## config.mk

```make
export PLATFORM = asap7
export DESIGN_NAME = parity_frame_serializer
export DESIGN_NICKNAME = d
export VERILOG_FILES = /design/src/rtl/parity_frame_serializer.sv
export SDC_FILE = /design/constraint.sdc
export NUM_CORES = 1
export LEC_CHECK = 0
export CORE_ASPECT_RATIO = 0.75
export CORE_MARGIN = 0.5
export CORE_UTILIZATION = 56
export CORNER = BC
export CTS_BUF_LIST = BUFx8_ASAP7_75t_R BUFx16f_ASAP7_75t_R
export DETAILED_ROUTE_END_ITERATION = 7
export DONT_BUFFER_PORTS = 1
export GPL_TIMING_DRIVEN = 0
export PLACE_DENSITY = 0.78
export SETUP_SLACK_MARGIN = 20.0
export SYNTH_ARGS = -nofsm -noshare
export SYNTH_HDL_FRONTEND = slang
export SYNTH_SLANG_ARGS = --single-unit
```

## constraint.sdc

```tcl
# times in ps, capacitances in fF
create_clock -name clk -period 165 [get_ports clk]
set_input_delay 49.5 -clock clk [delete_from_list [all_inputs] [get_ports clk]]
set_output_delay 49.5 -clock clk [all_outputs]
set_load 1 [all_outputs]
```

## src/rtl/parity_frame_serializer.sv

```systemverilog
// Parallel-to-serial frame source for the serial even-parity checker.
// Accepts a word over valid/ready and emits it LSB first. One even-parity bit follows the
// data. A one-cycle clear pulse precedes each frame, and a frame_done strobe follows it.
module parity_frame_serializer #(
  parameter int WIDTH = 8,
  parameter int GAP   = 1
) (
  input  logic             clk,
  input  logic             reset,
  input  logic [WIDTH-1:0] din,
  input  logic             din_valid,
  output logic             din_ready,
  output logic             ser_out,
  output logic             ser_valid,
  output logic             par_clr,
  output logic             frame_done,
  output logic             busy
);

  localparam int BW = $clog2(WIDTH + 1);
  localparam int GW = $clog2(GAP + 1);
  localparam logic [BW-1:0] BIT_LAST = BW'(WIDTH - 1);
  localparam logic [GW-1:0] GAP_LAST = GW'(GAP - 1);

  typedef enum logic [2:0] {
    S_IDLE,
    S_CLR,
    S_DATA,
    S_PAR,
    S_GAP
  } state_t;

  state_t           state;
  state_t           state_nxt;
  logic [WIDTH-1:0] shreg;
  logic             pbit;
  logic [BW-1:0]    bitcnt;
  logic [GW-1:0]    gapcnt;
  logic             accept;

  // Only din_ready sees reset combinationally; every other output decodes registered state.
  assign din_ready = (state == S_IDLE) && !reset;
  assign accept    = din_valid && din_ready;

  // State register
  always_ff @(posedge clk) begin
    if (reset) state <= S_IDLE;
    else       state <= state_nxt;
  end

  // Next-state and output decode
  always_comb begin
    state_nxt  = state;
    ser_out    = 1'b0;
    ser_valid  = 1'b0;
    par_clr    = 1'b0;
    frame_done = 1'b0;
    busy       = 1'b1;
    case (state)
      S_IDLE: begin
        busy = 1'b0;
        if (accept) state_nxt = S_CLR;
      end
      S_CLR: begin
        par_clr   = 1'b1;
        state_nxt = S_DATA;
      end
      S_DATA: begin
        ser_valid = 1'b1;
        ser_out   = shreg[0];
        if (bitcnt == BIT_LAST) state_nxt = S_PAR;
      end
      S_PAR: begin
        ser_valid = 1'b1;
        ser_out   = pbit;
        state_nxt = S_GAP;
      end
      S_GAP: begin
        frame_done = (gapcnt == '0);
        if (gapcnt == GAP_LAST) state_nxt = S_IDLE;
      end
      default: begin
        busy      = 1'b0;
        state_nxt = S_IDLE;
      end
    endcase
  end

  // Datapath: capture on accept, shift during DATA, count idle cycles during GAP
  always_ff @(posedge clk) begin
    if (reset) begin
      shreg  <= '0;
      pbit   <= 1'b0;
      bitcnt <= '0;
      gapcnt <= '0;
    end else begin
      case (state)
        S_IDLE: begin
          if (accept) begin
            shreg  <= din;
            pbit   <= ^din;
            bitcnt <= '0;
          end
        end
        S_DATA: begin
          shreg  <= shreg >> 1;
          bitcnt <= bitcnt + BW'(1);
        end
        S_PAR: begin
          gapcnt <= '0;
        end
        S_GAP: begin
          gapcnt <= gapcnt + GW'(1);
        end
        default: ;
      endcase
    end
  end

endmodule

```

* Word-level counts from Yosys, hierarchy flattened
Cells that the tools add are included.
** Word-level totals
- Output and inout bits :: 6
- Word-level logic and storage cells :: 42
- Register bits after elaboration :: 17
- Input bits :: 11
** Operators by class
- Muxes and demuxes :: 14
- $add $sub $neg :: 2
- Bitwise logic cells :: 1
- Eq/ne operators :: 8
- Reduce and logical (&&, ||, !) cells :: 12
** Operator list (count)
- $pmux W8 S2 :: 1
- $pmux W3 S5 :: 1
- $mux W3 :: 3
- $mux W8 :: 1
- $pmux W4 S2 :: 1
- $reduce_xor A8 Y1 :: 1
- $eq A3 B2 Y1 const B :: 2
- $ne A2 B2 Y1 const B :: 3
- $add A4 B1 Y4 const B :: 1
- $eq A4 B3 Y1 const B :: 1
- $mux W1 :: 4
- $mux W4 :: 1
- $pmux W1 S2 :: 2
- $reduce_and A2 Y1 :: 2
- $reduce_bool A2 Y1 :: 2
- $reduce_or A4 Y1 :: 1
- $eq A3 B1 Y1 const B :: 1
- $eq A3 B3 Y1 const B :: 1
- $logic_not A3 Y1 :: 1
- $reduce_and A3 Y1 :: 1
- $logic_and A1 B1 Y1 :: 2
- $reduce_or A2 Y1 :: 1
- $add A1 B1 Y1 const B :: 1
- $logic_not A1 Y1 :: 1
- $not A1 Y1 :: 1

* Depth between registers and ports, before layout
Gate-level depths: netlist of the first run.
- Depth after elaboration :: 5
- Depth in mapped cells :: 6
- Gate-level depth less buffers :: 4

* Worst setup path before layout of the first run
Ideal clock, no wire load.
- Kind :: input to output
- Start :: in reset
- End :: out din_ready
- Path slack :: -8.7 ps
- Path buffers :: 2
- Required time :: 115.5 ps
- Data arrival time :: 124.2 ps
- Stages :: 4
- Path through :: BUFx2 -> INVx1 -> BUFx2 -> AND2x2
** On the way
- Word-level cells in the longest chain between the ends :: 2
** Ends and longest elaborated chain
- start, declared :: RTL line 9 : input logic reset,
- $logic_not A1 Y1 :: RTL line 42 : assign din_ready = (state == S_IDLE) && !reset;
- $logic_and A1 B1 Y1 :: RTL line 42
- end, declared :: RTL line 12 : output logic din_ready,
Every way passes these cells.

* Worst setup path after layout of the first run
- Start :: reg state[2]
- End :: out din_ready
** On the way
- Word-level cells in the longest chain between the ends :: 2
** Ends and longest elaborated chain
- start, declared :: RTL line 33 : state_t state;
- start signal, assigned :: RTL line 48 : else state <= state_nxt;
- $logic_not A3 Y1 :: RTL line 42
- $logic_and A1 B1 Y1 :: RTL line 42
Every way passes these cells.

==> flow_metrics.env, run 1 <==
export IMPL_globalRoutem3Util_pct=18.7
export IMPL_layout_drive_gt1_share_pct=51.1
export IMPL_synth_ff_type="DFFHQNx1"
export IMPL_use_m2_pct=22.3
export IMPL_holdWs_ps=28.3
export IMPL_vias_per_cell=7.17
export IMPL_fp_dieArea_sq_um=40.7
export IMPL_avgSynthCellArea_sq_um=0.129
export IMPL_grt_ovfl_total=0
export IMPL_worstSetupPathType="reg -> out"
export IMPL_drv_cap=0
export IMPL_cts_hold_buf=0
export IMPL_final_common_cell="OA21x2"
export IMPL_fill_cells=151
export IMPL_violations="setup timing"
export IMPL_clk_pin_slew_worst_paths_ps=11
export IMPL_wl_um=298
export IMPL_worst_slack_ps=-22.8
export IMPL_report_final_slew_viol_count=0
export IMPL_fmax_ghz=5.32
export IMPL_rows=17
export IMPL_power_leakage_uw=0.0126
export IMPL_syn_nets=136
export IMPL_critPathMaxFanout=8
export IMPL_cts_inserted_buffers=3
export IMPL_insertion_delay_ps=34
export IMPL_ys_seq_area_share_pct=30.7
export IMPL_finalCriticalPeriod_ps=188
export IMPL_core_sq_um=28.3
export IMPL_placedCellCount=159
export IMPL_grt_usage_pct=9.52
export IMPL_ir_drop_v=0.00682
export IMPL_yosys_warnings=1
export IMPL_grt_max_degree=11
export IMPL_ant_nets=0
export IMPL_io_pins=17
export IMPL_finalSetupViolations=9
export IMPL_routabilityCongestion=0.484
export IMPL_ys_ff_latch=17
export IMPL_grt_first_pass_wirelength_um=457
export IMPL_initialDrtViolationCount=8
export IMPL_cts_buffer_depth=2
export IMPL_cp_start_kind="register"
export IMPL_worstMarginPinSlew_ps=34.9
export IMPL_cts_sinks=17
export IMPL_max_slew_margin_pct=89.1
export IMPL_wire_per_inst_um=1.76
export IMPL_die_w_um=7.20
export IMPL_required_ps=116
export IMPL_outcome="finished, violations left"
export IMPL_via_count=1212
export IMPL_cts_tree="done"
export IMPL_synth_async_reset_ratio_pct=0
export IMPL_area_delta_synth_final_pct=16.8
export IMPL_netlist_area_sq_um=16.2
export IMPL_m4_usage_pct=2.74
export IMPL_start_util_pct=57.2
export IMPL_final_period_utilization_pct=114
export IMPL_die_h_um=5.65
export IMPL_tns_ps=-114
export IMPL_final_cells=169
export IMPL_io_buffer_count=0
export IMPL_first_pass_iters=2
export IMPL_finalNetCount=147
export IMPL_grt_busiest_layer="M2"
export IMPL_ctsRootBufferMaster="BUFx8"
export IMPL_worstPathArrival_ps=138
export IMPL_grt_pass1_vias=1065
export IMPL_hold_viol=0
export IMPL_skew_ps=1.41
export IMPL_rsz0062_at_grt="true"
export IMPL_synth_cell_types=28
export IMPL_powerDensity_nw_per_um2=34800
export IMPL_min_delay_path_class="in -> reg"
export IMPL_diodes=0
export IMPL_crit_path_end_kind="output port"
export IMPL_drc_errors=0
export IMPL_final_cell_mix="OA21x2, INVx1, DFFHQNx1"
export IMPL_synthCells=125
export IMPL_dpl_hpwl_um=197
export IMPL_htreeDepth=1
==> logic make-up after synthesis <==
kind of cell	after synthesis	synth area share [%]
buffers and inverters	26	9.93
AO/OA/AOI/OAI	42	33.1
XOR/XNOR	8	7.94
flip-flops	17	30.7
AND/OR/NAND/NOR	32	18.3
==> final timing paths <==
| kind | startpoint | end | slack, ps | cells after the start |
|---|---|---|---|---|
| setup / recovery | state[2] | din_ready | -23 | 3 |
| hold / removal | din_valid | shreg[7] | 28 | 2 |
| setup reg to reg | state[1] | shreg[6] | -7 | 5 |
| hold reg to reg | shreg[4] | shreg[4] | 47 | 2 |
==> critical path, cell delays in order, from the launching register on <==
cell,delay (ps)
DFFHQNx1,38
BUFx4f,19
AND3x2,28
AND2x2,18
==> per-layer routing <==
metal / routed length [um] / vias to the layer above
M6: 0 / 0
M4: 28 / 14
M3: 142 / 82
M1: - / 447
M5: 10 / 0
M7: 0 / -
M2: 117 / 669
==> power by group <==
part / switching, uW / internal [uW]
Sequential: 19.3 / 203
Combinational: 136 / 157
Clock: 56.3 / 84.3
Total: 211 / 445
==> registers in the layout, summed over array words and instances (netlist names) <==
register / count
bitcnt: 4
gapcnt: 1
pbit: 1
shreg: 8
state: 3
==> final cells by class <==
| class | count | area (sq um) | share of cell area [%] |
|---|---|---|---|
| clock inverter | 1 | 0.0583 | 0.309 |
| inverter | 17 | 0.773 | 4.10 |
| timing repair buffer | 6 | 0.642 | 3.40 |
| buffer | 9 | 1.02 | 5.41 |
| multi-input combinational | 82 | 9.89 | 52.4 |
| sequential | 17 | 4.97 | 26.4 |
| clock buffer | 3 | 0.525 | 2.78 |
| tap | 34 | 0.991 | 5.26 |
==> synth_stat cells (all sizes together) (2+ instances only) <==
| library cell | n | area share [%] |
|---|---|---|
| AND2 | 5 | 2.7 |
| OA21 | 19 | 12 |
| BUF | 9 | 5.3 |
| XNOR2 | 7 | 6.9 |
| NOR2 | 4 | 2.5 |
| NAND2 | 6 | 3.2 |
| AOI21 | 3 | 2.2 |
| INV | 17 | 4.6 |
| OR3 | 8 | 4.6 |
| AOI211 | 6 | 6.5 |
| DFFHQN | 17 | 31 |
| OA211 | 6 | 4.3 |
| OA31 | 2 | 2.7 |
| AND3 | 7 | 3.9 |
| AO21 | 2 | 1.1 |
==> through the flow <==
stage / util (%) / power [uW] / worst slack (ps) / area, sq um
final: 66.8 / 657 / -22.8 / 18.9
after global routing: 66.8 / 673 / -24.2 / 18.9
after CTS: 63.9 / 628 / -20.4 / 18.1
after detailed placement: 60.9 / 482 / -10.4 / 17.2
after global placement: 60.9 / 480 / -9.02 / 17.2
after floorplan: - / 460 / -2.00 / 16.2
==> what timing repair did <==
item	CTS	global route
setup endpoints to repair	18	19
pin swaps	0	0
cloned	0	1
setup buffers	2	3
resized for setup	4	11
(Power assumes the default switching activity.)
==> run 2: changes to the inputs <==
Settings changed: HOLD_SLACK_MARGIN from default to 10.0, REMOVE_ABC_BUFFERS from default to 1.
==> flow_metrics.env, run 2 (same netlist as run 1, synthesis figures left out) <==
export IMPL_fill_cells=144
export IMPL_final_common_cell="OA21x2"
export IMPL_die_h_um=5.65
export IMPL_final_area_sq_um=19.5
export IMPL_placedCellCount=150
export IMPL_path_cells="BUFx6f > BUFx6f > AND4x2"
export IMPL_power_leakage_uw=0.0133
export IMPL_finalSetupViolations=14
export IMPL_post_route_util_pct=69.1
export IMPL_fp_dieArea_sq_um=40.7
export IMPL_drc_errors=0
export IMPL_final_period_utilization_pct=112
export IMPL_powerDensity_nw_per_um2=35100
export IMPL_via_count=1160
export IMPL_min_delay_path_class="in -> reg"
export IMPL_outcome="finished, violations left"
export IMPL_cts_inserted_buffers=3
export IMPL_critical_path_slowest_cell="DFFHQNx2"
export IMPL_core_sq_um=28.3
export IMPL_insertion_delay_ps=34
export IMPL_ant_nets=0
export IMPL_hold_viol=0
export IMPL_grt_usage_pct=9.50
export IMPL_cp_start_kind="register"
export IMPL_rows=17
export IMPL_diodes=0
export IMPL_wl_um=295
export IMPL_max_stage_delay_ps=47
export IMPL_cts_buffer_depth=2
export IMPL_grt_ovfl_total=0
export IMPL_final_cells=176
export IMPL_cts_tree="done"
export IMPL_worstMarginPinSlew_ps=56.1
export IMPL_skew_ps=1.81
export IMPL_worst_path_buf_inv=2
export IMPL_critPathMaxFanout=3
export IMPL_grt_pass1_vias=1085
export IMPL_start_util_pct=57.2
export IMPL_grt_first_pass_wirelength_um=467
export IMPL_min_from="reset"
export IMPL_total_power_uw=685
export IMPL_dpl_hpwl_um=178
export IMPL_area_delta_synth_final_pct=20.8
export IMPL_worstPathArrival_ps=135
export IMPL_initialDrtViolationCount=21
export IMPL_io_buffer_count=0
export IMPL_worstSetupPathType="reg -> out"
export IMPL_report_final_slew_viol_count=0
export IMPL_largest_register_ffs=8
export IMPL_grt_max_degree=21
export IMPL_die_w_um=7.20
export IMPL_ir_drop_v=0.00786
export IMPL_reg_top3="shreg: 8 flops, bitcnt: 4 flops, state: 3 flops"
export IMPL_clk_pin_slew_worst_paths_ps=11
export IMPL_worst_slack_ps=-19.8
export IMPL_finalNetCount=154
export IMPL_crit_path_end_kind="output port"
export IMPL_path_common_cell="BUFx6f"
export IMPL_final_cell_mix="OA21x2, INVx1, BUFx3"
export IMPL_routabilityCongestion=0.487
export IMPL_fmax_ghz=5.41
export IMPL_top_register="shreg"
export IMPL_ctsRootBufferMaster="BUFx8"
export IMPL_finalCriticalPeriod_ps=185
export IMPL_cts_sinks=17
export IMPL_place_area_sq_um=16.3
export IMPL_drv_cap=0
export IMPL_layout_drive_gt1_share_pct=54.9
export IMPL_cp_top_family="flip-flops"
export IMPL_rr_startpoint="state[1]"
export IMPL_vias_per_cell=6.59
export IMPL_io_pins=17
export IMPL_required_ps=116
export IMPL_first_pass_iters=2
export IMPL_htreeDepth=1
export IMPL_cp_startpoint="state[1]"
export IMPL_violations="setup timing"
export IMPL_wire_per_inst_um=1.68
export IMPL_rsz0062_at_grt="true"
export IMPL_max_slew_margin_pct=82.5
[run 2: cell types whose count changed in the layout (fill, tap and decap cells not counted)]
cell,change
AND2x2,-1
AND2x4,+1
AND3x1,+1
AND3x2,-1
BUFx3,+9
BUFx4f,-1
BUFx6f,-2
DFFHQNx1,-2
DFFHQNx2,+2
NAND2x1,-1
NAND2x2,+2
[run 2: final cells by class]
class | count | area, sq um | share of cell area, %
clock buffers | 3 | 0.525 | 2.69
clock inverters | 1 | 0.0583 | 0.299
inverters | 17 | 0.773 | 3.96
multi-input cells | 83 | 10.1 | 51.9
flip-flops and latches | 17 | 5.00 | 25.6
well taps | 34 | 0.991 | 5.08
repair buffers | 21 | 2.04 | 10.5
[run 2: repair_timing]
action,4_1_cts,5_1_grt
hold buffers,0,1
hold endpoints to repair,0,1
endpoints found under the setup margin,23,20
setup buffers,16,4
gates cloned,0,1
pin swaps,11,5
resized for setup,15,3
[run 2: path summary, 6_finish.rpt]
check                           slack [ps]         end  cells after the start
worst max-delay path                   -20  frame_done                      3
worst min-delay path                    13    shreg[0]                      1
worst max register to register          -9   bitcnt[0]                      5
worst min register to register          47    shreg[5]                      2
[run 2: where the power goes]
part | switching, uW | total (uW) | leakage (uW) | internal, uW
Clock | 55.0 | 139 | 0.000489 | 84.3
Sequential | 17.7 | 222 | 0.00289 | 204
Combinational | 144 | 323 | 0.00995 | 180
Total | 216 | 685 | 0.0133 | 468
[run 2: layer usage]
layer | vias up | wire [um] | GRT usage [%]
M1 | 462 | - | -
M6 | 0 | 0 | 0
M5 | 0 | 4 | 2.30
M3 | 55 | 147 | 19.6
M7 | - | 0 | 0
M2 | 633 | 117 | 20.8
M4 | 10 | 25 | 3.48
[run 2: through the flow]
| step | setup WS [ps] | hold slack [ps] | setup TNS, ps |
|---|---|---|---|
| final | -19.8 | 12.5 | -122 |
| after detailed placement | -47.2 | 46.3 | -522 |
| after floorplan | -30.2 | 44.2 | -257 |
| after global placement | -47.6 | 45.6 | -533 |
| after global routing | -23.1 | 11.6 | -172 |
| after CTS | -20.8 | 10.3 | -128 |
==> run 3: changes to the inputs <==
Settings changed: CORE_MARGIN 0.5 to 1, PLACE_DENSITY 0.78 to 0.77, SKIP_LAST_GASP from default to 1.
==> flow_metrics.env, run 3 (same netlist as run 1, synthesis figures left out) <==
export IMPL_violations="setup timing"
export IMPL_cts_sinks=17
export IMPL_wl_um=366
export IMPL_total_power_uw=763
export IMPL_largest_register_ffs=8
export IMPL_wl_m2_um=137
export IMPL_worst_slack_ps=-24.4
export IMPL_max_slew_margin_pct=82.4
export IMPL_grt_usage_pct=8.32
export IMPL_powerDensity_nw_per_um2=36000
export IMPL_fill_cells=112
export IMPL_ant_nets=0
export IMPL_grt_first_pass_wirelength_um=553
export IMPL_crit_path_end_kind="output port"
export IMPL_insertion_delay_ps=34
export IMPL_min_delay_path_class="in -> reg"
export IMPL_initialDrtViolationCount=20
export IMPL_clk_pin_slew_worst_paths_ps=11
export IMPL_report_final_slew_viol_count=0
export IMPL_multi_input_area_sq_um=10.5
export IMPL_rows=16
export IMPL_final_area_sq_um=21.2
export IMPL_reg_top3="shreg: 8 flops, bitcnt: 4 flops, state: 3 flops"
export IMPL_max_stage_delay_ps=50
export IMPL_post_route_util_pct=79.8
export IMPL_htreeDepth=1
export IMPL_wire_per_inst_um=1.97
export IMPL_fp_dieArea_sq_um=54.5
export IMPL_regArea_sq_um=5.00
export IMPL_finalCriticalPeriod_ps=189
export IMPL_drv_cap=0
export IMPL_finalNetCount=166
export IMPL_grt_max_degree=12
export IMPL_rsz0062_at_grt="true"
export IMPL_worstSetupPathType="reg -> out"
export IMPL_place_area_sq_um=16.2
export IMPL_area_delta_synth_final_pct=31.3
export IMPL_dr_wl_m3_um=174
export IMPL_worstPathArrival_ps=140
export IMPL_critical_path_slowest_cell="DFFHQNx2"
export IMPL_final_period_utilization_pct=115
export IMPL_grt_pass1_vias=1169
export IMPL_ir_drop_v=0.00879
export IMPL_finalSetupViolations=18
export IMPL_critPathMaxFanout=4
export IMPL_tns_ps=-207
export IMPL_cts_inserted_buffers=3
export IMPL_path_cells="BUFx6f > NAND2x2 > XNOR2x2"
export IMPL_cts_tree="done"
export IMPL_io_pins=17
export IMPL_power_leakage_uw=0.0154
export IMPL_worstMarginPinSlew_ps=56.2
export IMPL_fmax_ghz=5.28
export IMPL_io_buffer_count=0
export IMPL_vias_per_cell=6.77
export IMPL_diodes=0
export IMPL_outcome="finished, violations left"
export IMPL_layout_drive_gt1_share_pct=60.4
export IMPL_dpl_hpwl_um=191
export IMPL_top_register="shreg"
export IMPL_cp_start_kind="register"
export IMPL_r2r_setup_slack_ps=-15
export IMPL_routabilityCongestion=0.467
export IMPL_ctsRootBufferMaster="BUFx8"
export IMPL_route_m4_wl_um=40
export IMPL_start_util_pct=60.7
export IMPL_skew_ps=1.53
export IMPL_first_pass_iters=2
export IMPL_final_cell_mix="BUFx3, OA21x2, INVx1"
export IMPL_drc_errors=0
export IMPL_die_w_um=8.20
export IMPL_required_ps=116
export IMPL_hold_viol=0
export IMPL_final_common_cell="BUFx3"
export IMPL_core_sq_um=26.6
export IMPL_grt_ovfl_total=0
export IMPL_via_count=1259
export IMPL_cts_buffer_depth=2
export IMPL_die_h_um=6.65
[run 3: cell count changes in the layout (fill, tap and decap cells not counted)]
cell     change
BUFx4f       +1
BUFx3        +5
BUFx2        -1
AND3x4       +1
INVx1        -1
AND2x2       -1
AND3x1       -1
BUFx6f       +6
NAND2x1      -1
NAND2x2      +1
AND2x4       +2
INVx2        +1
[run 3: path summary, 6_finish.rpt]
check,end,depth (start not counted),start
worst min register to register,shreg[4],2,shreg[4]
worst max register to register,bitcnt[0],5,state[1]
worst min-delay path,shreg[4],1,reset
worst max-delay path,busy,3,state[1]
[run 3: per-stage QoR]
stage / worst slack [ps] / cells / hold slack, ps
floorplan: -30.2 / 116 / 44.2
global placement: -48.2 / 148 / 45.7
detailed placement: -49.0 / 148 / 45.8
CTS: -20.0 / 181 / 10.3
global route: -25.5 / 186 / 10.7
finish: -24.4 / 186 / 9.92
[run 3: final cells by class]
class / instances / area share, %
inverters: 17 / 3.71
well taps: 32 / 4.40
flip-flops and latches: 17 / 23.6
clock buffers: 3 / 2.47
clock inverters: 1 / 0.275
multi-input cells: 84 / 49.6
repair buffers: 32 / 16.0
[run 3: per-layer routing]
| metal | share of wire, % | vias to the layer above | global-route usage [%] |
|---|---|---|---|
| M2 | 37 | 663 | 18.3 |
| M7 | 0 | - | 0 |
| M1 | - | 487 | - |
| M6 | 0 | 0 | 0 |
| M3 | 48 | 98 | 17.5 |
| M4 | 11 | 11 | 2.94 |
| M5 | 3.6 | 0 | 1.59 |
[run 3: power breakdown]
| part | total, uW | internal, uW | switching, uW |
|---|---|---|---|
| clock network | 141 | 84.4 | 56.6 |
| registers | 228 | 204 | 23.7 |
| logic | 394 | 232 | 162 |
[run 3: critical path: cells and delay by family (launching register included)]
kind / cells / cell delay [ps]
xor gates and xnor gates: 1 / 26
buffers and inverters: 1 / 19
DFF: 1 / 50
and+or+nand+nor: 1 / 10
[run 3: repair_timing]
item	in CTS	in global routing
pin swaps	22	3
cloned	2	0
gates resized for setup	25	2
hold buffers	1	0
setup buffers	26	5
hold endpoints to repair	1	0
setup endpoints to repair	23	23
